## config.mk

```make
export PLATFORM = asap7
export DESIGN_NAME = serial_frame_rx
export DESIGN_NICKNAME = d
export VERILOG_FILES = /design/src/rtl/serial_frame_rx.sv
export SDC_FILE = /design/constraint.sdc
export NUM_CORES = 1
export LEC_CHECK = 0
export BUFFER_PORTS_ARGS = -buffer_cell BUFx4_ASAP7_75t_R
export CAP_MARGIN = 20
export CORE_MARGIN = 2
export CORE_UTILIZATION = 40
export CORNER = BC
export CTS_CLUSTER_SIZE = 16
export DETAILED_ROUTE_END_ITERATION = 7
export PLACE_DENSITY_LB_ADDON = 0.25
export SLEW_MARGIN = 25
export SYNTH_ARGS = -nofsm -noshare
export SYNTH_HDL_FRONTEND = slang
export SYNTH_SLANG_ARGS = --single-unit
export TNS_END_PERCENT = 20
```

## constraint.sdc

```tcl
# times in ps, capacitances in fF
create_clock -name clk -period 250 [get_ports clk]
set_clock_uncertainty 5 [all_clocks]
set_input_delay 75 -clock clk [delete_from_list [all_inputs] [get_ports clk]]
set_output_delay 75 -clock clk [all_outputs]
set_load 0.5 [all_outputs]
```

## src/rtl/serial_frame_rx.sv

```systemverilog
// Serial frame receiver: start-bit detect, mid-bit sampling, LSB-first data,
// optional parity check and stop-bit validation with one-cycle result pulses.
module serial_frame_rx #(
  parameter int DATA_W       = 8,
  parameter int CLKS_PER_BIT = 4,
  parameter bit PARITY_EN    = 1'b1,
  parameter bit PARITY_ODD   = 1'b0
) (
  input  logic              clk,
  input  logic              reset,
  input  logic              serial_in,
  output logic [DATA_W-1:0] data_out,
  output logic              data_valid,
  output logic              parity_err,
  output logic              frame_err,
  output logic              busy
);

  localparam int HALF  = CLKS_PER_BIT / 2;
  localparam int CNT_W = $clog2(CLKS_PER_BIT);
  localparam int BIT_W = (DATA_W > 1) ? $clog2(DATA_W) : 1;

  localparam logic [CNT_W-1:0] HALF_LAST = CNT_W'(HALF - 1);
  localparam logic [CNT_W-1:0] FULL_LAST = CNT_W'(CLKS_PER_BIT - 1);
  localparam logic [BIT_W-1:0] BIT_LAST  = BIT_W'(DATA_W - 1);

  typedef enum logic [2:0] {
    IDLE      = 3'd0,
    START     = 3'd1,
    DATA      = 3'd2,
    PARITY    = 3'd3,
    STOP      = 3'd4,
    WAIT_IDLE = 3'd5
  } state_t;

  // Parity bit the transmitter is expected to append for this word.
  function automatic logic expected_parity(input logic [DATA_W-1:0] d);
    return (^d) ^ PARITY_ODD;
  endfunction

  // New bits enter at the MSB so the first received bit ends up at bit 0.
  function automatic logic [DATA_W-1:0] shift_in(input logic [DATA_W-1:0] d,
                                                 input logic b);
    logic [DATA_W-1:0] r;
    r = d >> 1;
    r[DATA_W-1] = b;
    return r;
  endfunction

  state_t            state_r, state_s;
  logic [CNT_W-1:0]  cnt_r, cnt_s;
  logic [BIT_W-1:0]  bit_cnt_r, bit_cnt_s;
  logic [DATA_W-1:0] shift_r, shift_s;
  logic              par_bad_r, par_bad_s;
  logic [DATA_W-1:0] data_s;
  logic              valid_s, perr_s, ferr_s;

  // Next-state and datapath decode; counters restart at every sample point.
  always_comb begin
    state_s   = state_r;
    cnt_s     = cnt_r;
    bit_cnt_s = bit_cnt_r;
    shift_s   = shift_r;
    par_bad_s = par_bad_r;
    data_s    = data_out;
    valid_s   = 1'b0;
    perr_s    = 1'b0;
    ferr_s    = 1'b0;
    case (state_r)
      IDLE: begin
        if (!serial_in) begin
          state_s   = START;
          cnt_s     = '0;
          bit_cnt_s = '0;
          par_bad_s = 1'b0;
        end else begin
          state_s = IDLE;
        end
      end
      START: begin
        if (cnt_r == HALF_LAST) begin
          cnt_s = '0;
          if (!serial_in) begin
            state_s = DATA;
          end else begin
            state_s = IDLE;
          end
        end else begin
          cnt_s = cnt_r + CNT_W'(1);
        end
      end
      DATA: begin
        if (cnt_r == FULL_LAST) begin
          cnt_s   = '0;
          shift_s = shift_in(shift_r, serial_in);
          if (bit_cnt_r == BIT_LAST) begin
            state_s = PARITY_EN ? PARITY : STOP;
          end else begin
            bit_cnt_s = bit_cnt_r + BIT_W'(1);
          end
        end else begin
          cnt_s = cnt_r + CNT_W'(1);
        end
      end
      PARITY: begin
        if (cnt_r == FULL_LAST) begin
          cnt_s     = '0;
          par_bad_s = (serial_in != expected_parity(shift_r));
          state_s   = STOP;
        end else begin
          cnt_s = cnt_r + CNT_W'(1);
        end
      end
      STOP: begin
        if (cnt_r == FULL_LAST) begin
          cnt_s = '0;
          if (serial_in) begin
            state_s = IDLE;
            if (par_bad_r) begin
              perr_s = 1'b1;
            end else begin
              valid_s = 1'b1;
              data_s  = shift_r;
            end
          end else begin
            // A broken stop bit outranks any parity result.
            ferr_s  = 1'b1;
            state_s = WAIT_IDLE;
          end
        end else begin
          cnt_s = cnt_r + CNT_W'(1);
        end
      end
      WAIT_IDLE: begin
        if (serial_in) begin
          state_s = IDLE;
        end else begin
          state_s = WAIT_IDLE;
        end
      end
      default: begin
        state_s = IDLE;
      end
    endcase
  end

  // FSM state register.
  always_ff @(posedge clk or posedge reset) begin
    if (reset) begin
      state_r <= IDLE;
    end else begin
      state_r <= state_s;
    end
  end

  // Counters, shift register and registered outputs.
  always_ff @(posedge clk or posedge reset) begin
    if (reset) begin
      cnt_r      <= '0;
      bit_cnt_r  <= '0;
      shift_r    <= '0;
      par_bad_r  <= 1'b0;
      data_out   <= '0;
      data_valid <= 1'b0;
      parity_err <= 1'b0;
      frame_err  <= 1'b0;
      busy       <= 1'b0;
    end else begin
      cnt_r      <= cnt_s;
      bit_cnt_r  <= bit_cnt_s;
      shift_r    <= shift_s;
      par_bad_r  <= par_bad_s;
      data_out   <= data_s;
      data_valid <= valid_s;
      parity_err <= perr_s;
      frame_err  <= ferr_s;
      busy       <= (state_s != IDLE);
    end
  end

endmodule

```

* Word-level counts from Yosys, hierarchy flattened *
Cells that the tools add are included.

word-level totals
  word-level logic and storage cells = 69
  bits of input ports = 3
  register bits = 29
  output and inout port bits = 12

operators by class
  multiplexer cells = 31
  reductions and logical operators = 12
  bitwise logic cells = 1
  add/sub/neg operators = 2
  eq/ne operators = 13

operators with widths
  operator                                              count
  two-way mux 3 bit                                     9
  case mux 3 bit (6 select lines)                       1
  two-way mux 1 bit                                     14
  equality test 3 bit (second input constant)           3
  two-way mux 2 bit                                     4
  inequality test 2 bit (second input constant)         4
  AND reduction 4 bit                                   2
  parity 8 bit                                          1
  equality test 3 x 2 -> 1 bit (second input constant)  2
  case mux 2 bit (3 select lines)                       1
  case mux 3 bit (2 select lines)                       1
  nonzero test 3 bit                                    2
  AND reduction 2 bit                                   2
  nonzero test 2 bit                                    2
  adder 3 x 1 -> 3 bit (second input constant)          1
  equality test 3 x 1 -> 1 bit (second input constant)  1
  zero test 3 bit                                       1
  AND reduction 3 bit                                   1
  OR reduction 3 bit                                    1
  adder 2 x 1 -> 2 bit (second input constant)          1
  equality test 2 x 1 -> 1 bit (second input constant)  1
  equality test 2 bit (second input constant)           1
  case mux 1 bit (2 select lines)                       1
  inequality test 1 bit                                 1
  inverter 1 bit                                        1

* Logic depth before layout (Yosys ltp) *
Gate-level depths: netlist of the first run.

  depth in word-level cells = 5
  depth in mapped cells = 7
  mapped depth without buffers = 5

* Least setup slack after synthesis of the first run *
OpenSTA, ideal clock, no wires.

  path type = input-to-reg
  from = in serial_in
  to = reg par_bad_r
  required time = 230.3 ps
  arrival = 185.0 ps
  slack = 45.3 ps
  buffers on the path = 1
  stages = 6
  setup time = 14.7 ps
  cell sequence = BUFx3 XNOR2x2 XNOR2x1 XNOR2x2 XNOR2x1 OA21x2

on the way
  cells in the longest elaborated chain, start to end = 3
  elaborated cells on any way between the ends = 5

ends and longest elaborated chain
  what                             RTL line  source
  start, declared                  11        input logic serial_in,
  inequality test 1 bit            108       par_bad_s = (serial_in != expected_parity(shift_r));
  two-way mux 1 bit                106       if (cnt_r == FULL_LAST) begin
  case mux 1 bit (2 select lines)  69        case (state_r)
  end signal, assigned             172       par_bad_r <= par_bad_s;
  end, declared                    54        logic par_bad_r, par_bad_s;

Several ways; a longest one is shown, not always the timed one. The select of a mux whose other input is x is not followed.
A chain may end at the register's enable or synchronous reset.

* Worst setup path in the final report of the first run *
  from = reg state_r[1]
  to = reg bit_cnt_r[2]

on the way
  cells in the longest elaborated chain, start to end = 3
  elaborated cells on any way between the ends = 8

ends and longest elaborated chain
  what                                                                          RTL line  source
  start, declared                                                               50        state_t state_r, state_s;
  start signal, assigned                                                        152       state_r <= state_s;
  equality test 3 x 2 -> 1 bit / zero test 3 bit (equally long branches)        69
  inequality test 2 bit (no line) / nonzero test 2 bit (equally long branches)  n/a
  AND reduction 4 bit (no line)                                                 n/a
  end signal, assigned                                                          170       bit_cnt_r <= bit_cnt_s;
  end, declared                                                                 52        logic [BIT_W-1:0] bit_cnt_r, bit_cnt_s;

Several ways; a longest one is shown, not always the timed one.

==> out/results.ini, run 1 <==
[sta]
final.period_utilization_pct = 80.26
setup_viol = 0
worst_slew_pin_slew_ps = 71.69
maxSlewViolCount = 0
max_freq_ghz = 4.984
grt_setup_unrepaired = false
relSlewSlack_pct = 77.60
setup-tns-final_ps = 0
hold_violations = 0
period_needed_ps = 200.6

[die]
io-pin-count = 15
start_util_pct = 42.40
fp.dieH_um = 11.67
rows = 27
die-area_sq_um = 136.2
die_x_um = 11.67
core_sq_um = 55.51

[global_routing]
grt_remaining_overflow = 0
grt_use_total_pct = 3.633
grt_pass1_vias = 1395
grt_max_degree = 30
grt_pass1_wl_um = 645

[drt]
drt-pass1-iter-count = 2
routed_wl_um = 378
via_per_inst = 5.655
vias = 1442
antenna_left = 0
wl_m4_um = 24
wl_m2_um = 150
drc_errors = 0
drtIter0Drc = 43
routed.top_layer = M5
wl_per_cell_um = 1.482
dr_wl_m3_um = 195

[placement]
io_buffers = 14
hpwl_um = 277.3
gp_congestion = 0.5216

[synth]
ys_types = 34
async_reset_ff_share_pct = 100.0
synth_top_area_cell = DFFASRHQNx1
synthTopCellsByCount = DFFASRHQNx1 (29), INVx1 (20), NAND2x1 (15), OA21x2 (14)
ys.flop_type = DFFASRHQNx1
syn_avg_cell_area_sq_um = 0.1499
synth.ff_latch_count = 29
synth_area_leaders = DFFASRHQNx1 (47%), OA21x2 (6.1%), NAND2x1 (5.6%), AOI21x1 (4.5%), INVx1 (3.7%)
yosysMostFrequentCell = DFFASRHQNx1
synthCells = 157
syn_area_sq_um = 23.53
synth_top_area_share_pct = 46.72
ys_seq_area_share_pct = 46.72
synth_warnings = 1

[job]
maxCapViolCount = 0

[setup_path]
worstPathArrival_ps = 219
worst-setup-path-type = reg2reg
crit_path_start_kind = register
crit_fanout = 11
end_kind = register
required_ps = 268

[layout]
fillers = 301
n_antenna_cell = 0
nets = 203
ff_latch_area_sq_um = 10.99
syn_to_final_growth_pct = 19.08
multi_input_area_sq_um = 10.40
fin_util_pct = 50.49
final_layout_size_suffix_gt1_share_pct = 34.33

[clocking]
clk_latency_ps = 36
clockBufferDepth = 2
clock-root-buffer = BUFx2
cts_buffers = 5
h-tree-depth = 2
cts.repair.resized = 0
cts.sinks = 29
cts_hold_buf = 0
clk_pin_slew_worst_paths_ps = 21
cts_tree = done
postCtsSetupRepairBufs = 0

[power_and_ir_drop]
peakVddDrop_uv = 5594
p_leak_uw = 0.01348
power.density_mw_per_mm2 = 35170

[min_path]
hp-class = reg2reg

[run_status]
outcome = complete, no violations

==> power breakdown <==
| part | total (uW) | internal [uW] | leakage, uW | switching, uW |
|---|---|---|---|---|
| clock network | 150 | 89.4 | 0.000750 | 60.9 |
| logic | 490 | 284 | 0.00949 | 206 |
| registers | 345 | 254 | 0.00324 | 90.8 |
| total | 986 | 628 | 0.0135 | 357 |
==> cell type report <==
cell class | count | share of cell area, %
tie | 29 | 4.527
tap | 54 | 5.619
timing repair buffer | 18 | 6.348
sequential | 29 | 39.23
inverter | 23 | 3.798
clock buffer | 8 | 3.382
multi-input combinational | 94 | 37.10
==> through the flow <==
stage | hold slack [ps] | cell area, sq um | instances | setup WS [ps] | power [uW]
floorplan | 36.71 | 24.76 | 185 | 45.34 | 783.8
global placement | 39.02 | 27.08 | 247 | 39.38 | 833.7
detailed placement | 40.00 | 27.08 | 247 | 37.58 | 841.3
CTS | 40.38 | 28.02 | 255 | 51.64 | 992.3
global route | 41.33 | 28.02 | 255 | 45.06 | 1022
finish | 40.17 | 28.02 | 255 | 49.35 | 985.7
==> placed cells by master (no fill, tap or decap), types with 2 or more instances in the layout <==
cell type,synthesis,routed
AO32x1,2,2
BUFx8,0,2
XNOR2x2,4,4
XNOR2x1,3,3
OR3x2,2,2
INVx2,2,2
AO21x1,6,6
DFFASRHQNx1,29,29
OR4x1,2,2
XOR2x2,2,2
AND4x2,4,4
OR3x1,6,6
TIEHIx1,1,29
OA21x2,14,14
BUFx4,0,14
AOI21x1,9,9
BUFx2,3,5
AND2x2,9,9
BUFx3,3,4
OAI21x1,3,3
NAND2x1,15,15
INVx1,20,20
AND3x1,3,3
==> flip-flops by register name, summed over array words and instances (netlist names) <==
| signal | cells |
|---|---|
| cnt_r | 2 |
| state_r | 3 |
| frame_err | 1 |
| busy | 1 |
| shift_r | 8 |
| data_valid | 1 |
| bit_cnt_r | 3 |
| parity_err | 1 |
| par_bad_r | 1 |
| data_out | 8 |
==> metal layers <==
| layer | vias to the layer above | GRT usage [%] |
|---|---|---|
| M6 | 0 | 0 |
| M2 | 802 | 7.626 |
| M3 | 63 | 7.574 |
| M1 | 565 | - |
| M5 | 0 | 1.176 |
| M7 | - | 0 |
| M4 | 12 | 1.174 |
==> worst paths after layout <==
check	slack [ps]	end	cells past startpoint	start
worst max-delay path	49	bit_cnt_r[2]	5	state_r[1]
worst min-delay path	40	bit_cnt_r[2]	1	bit_cnt_r[2]
worst max register to register	49	bit_cnt_r[2]	5	state_r[1]
worst min register to register	40	bit_cnt_r[2]	1	bit_cnt_r[2]
max in group asynchronous	160	shift_r[1]	3	reset
min in group asynchronous	58	bit_cnt_r[1]	3	reset
==> kinds of logic (layout without fill, tap and decap cells) <==
kind of cell | Yosys count | after routing | synth area share [%]
xor gates and xnor gates | 9 | 9 | 6.320
AOI/OAI and AO/OA | 38 | 38 | 17.91
other | 1 | 29 | 0.1859
DFF | 29 | 29 | 46.72
buffers and inverters | 33 | 49 | 8.922
and+or+nand+nor | 47 | 47 | 19.95
==> critical path, cell delays in order (launching register included) <==
cell and delay [ps]:
DFFASRHQNx1 71, BUFx3 31, OR3x1 24, AO21x1 21, OR3x1 23, AOI21x1 9
Note: power is estimated with default switching activity, not from simulation.
==> inputs of run 2 (changes only) <==
- clock period: 250 -> 200 ps (I/O delays scaled with it)
==> run 2 against run 1 <==
  * Sequential power grew 17%
  * Clock power rose by 21%
  * Critical path depth unchanged
  * First-iteration DRC count shrank 16%
  * Via count increased by 3.1%
  * Worst hold slack worse by 0.97 ps
  * Maximum frequency rose by 9.4%
  * Register-to-register slack got worse by 33 ps
  * Clock-buffer cell count is the same
  * Flip-flop and latch count stayed put
  * Cell area up 1.6%
  * Largest power group unchanged
  * Highest routed layer unchanged
==> out/results.ini, run 2 (synthesized netlist as in run 1, its figures left out) <==
[power_and_ir_drop]
p_sw_share_pct = 36.13
pwr-share-seq_pct = 31.9
power.net_switching_uw = 454.7
power.density_mw_per_mm2 = 44210
pwr-share-comb_pct = 53.6
clkPwrFrac_pct = 14.5
p_int_uw = 804.0
p_leak_uw = 0.01389
peakVddDrop_uv = 8001

[layout]
ff_latch_area_sq_um = 10.99
final_cell_mix = DFFASRHQNx1 (29), TIEHIx1 (29), INVx1 (20), NAND2x1 (15)
multi_input_area_sq_um = 10.40
syn_to_final_growth_pct = 21.00
fillers = 292
nets = 208
final_layout_size_suffix_gt1_share_pct = 35.92
n_antenna_cell = 0
largest_registers = data_out x8, shift_r x8

[setup_path]
crit_path_start = state_r[2]
end_kind = register
rr_startpoint = state_r[2]
worstPathArrival_ps = 203
reg2reg_depth = 5
crit_fanout = 8
required_ps = 220
worst-setup-path-type = reg2reg
crit_path_start_kind = register

[sta]
worst_slew_pin_slew_ps = 69.21
maxSlewViolCount = 0
setup_viol = 0
fin_hold_ws_ps = 39.20
hold_violations = 0
period_needed_ps = 183.4
relSlewSlack_pct = 78.37
setup-tns-final_ps = 0
max_freq_ghz = 5.452
final.period_utilization_pct = 91.71
grt_setup_unrepaired = false

[clocking]
clockBufferDepth = 2
cts.repair.resized = 0
cts_buffers = 5
cts.sinks = 29
postCtsSetupRepairBufs = 0
cts_tree = done
h-tree-depth = 2
clk_pin_slew_worst_paths_ps = 22
cts_hold_buf = 0
clk_latency_ps = 36
clock-root-buffer = BUFx2

[drt]
antenna_left = 0
dr_wl_m3_um = 207
drc_errors = 0
via_per_inst = 5.715
drt-pass1-iter-count = 2
wl_per_cell_um = 1.512
wl_m2_um = 148
drtIter0Drc = 36
wl_m4_um = 28
routed_wl_um = 393
vias = 1486

[global_routing]
grt_max_degree = 30
grt_pass1_wl_um = 658
grt_remaining_overflow = 0
grt_use_total_pct = 3.726
grt_pass1_vias = 1410

[placement]
hpwl_um = 287.8
gp_congestion = 0.5214
io_buffers = 14

[run_status]
outcome = complete, no violations

[die]
io-pin-count = 15
core_sq_um = 55.51
die-area_sq_um = 136.2
rows = 27
start_util_pct = 42.40
die_x_um = 11.67
fp.dieH_um = 11.67

[job]
maxCapViolCount = 0

[min_path]
hold_depth = 1
hp-class = reg2reg
min_from = shift_r[1]

==> run 2: path summary, 6_finish.rpt <==
kind	end	slack, ps
max	busy	17
min	shift_r[0]	39
max reg2reg	busy	17
min reg2reg	shift_r[0]	39
max in group asynchronous	shift_r[4]	127
min in group asynchronous	bit_cnt_r[1]	46
==> run 2: worst max-delay path, cell delays in order (launching register included) <==
cell	delay [ps]
DFFASRHQNx1	57
BUFx3	26
NAND2x1	16
OR4x1	40
NAND2x2	14
OR3x2	14
==> run 2: layout make-up <==
cell class / count / share of cell area [%]
Multi-Input combinational cell: 94 / 36.51
Timing Repair Buffer: 23 / 7.988
Sequential cell: 29 / 38.61
Clock buffer: 8 / 3.175
Inverter: 23 / 3.738
Tap cell: 54 / 5.530
Tie cell: 29 / 4.455
==> run 2: metrics by stage <==
stage | std cells | cell area (sq um) | worst slack [ps] | power, uW | util (%)
global placement | 252 | 27.57 | 4.286 | 1074 | 49.67
detailed placement | 252 | 27.57 | 2.058 | 1084 | 49.67
finish | 260 | 28.47 | 16.59 | 1259 | 51.30
floorplan | 185 | 24.76 | 10.34 | 979.8 | -
CTS | 260 | 28.47 | 15.27 | 1266 | 51.30
global route | 260 | 28.47 | 10.53 | 1306 | 51.30
==> run 2: metal layers <==
metal	up-vias	share of wire, %	global-route usage, %
M7	-	0	0
M6	0	0	0
M5	0	2.0	0.9949
M4	13	7.1	1.526
M3	68	53	7.752
M2	831	38	7.751
M1	574	-	-
==> run 2: power groups by stage <==
stage	Sequential (uW)	Combinational, uW	Clock, uW
floorplan	397	582	0
finish	402	675	182
global route	409	705	192
detailed placement	410	674	0
global placement	408	666	0
CTS	403	678	185
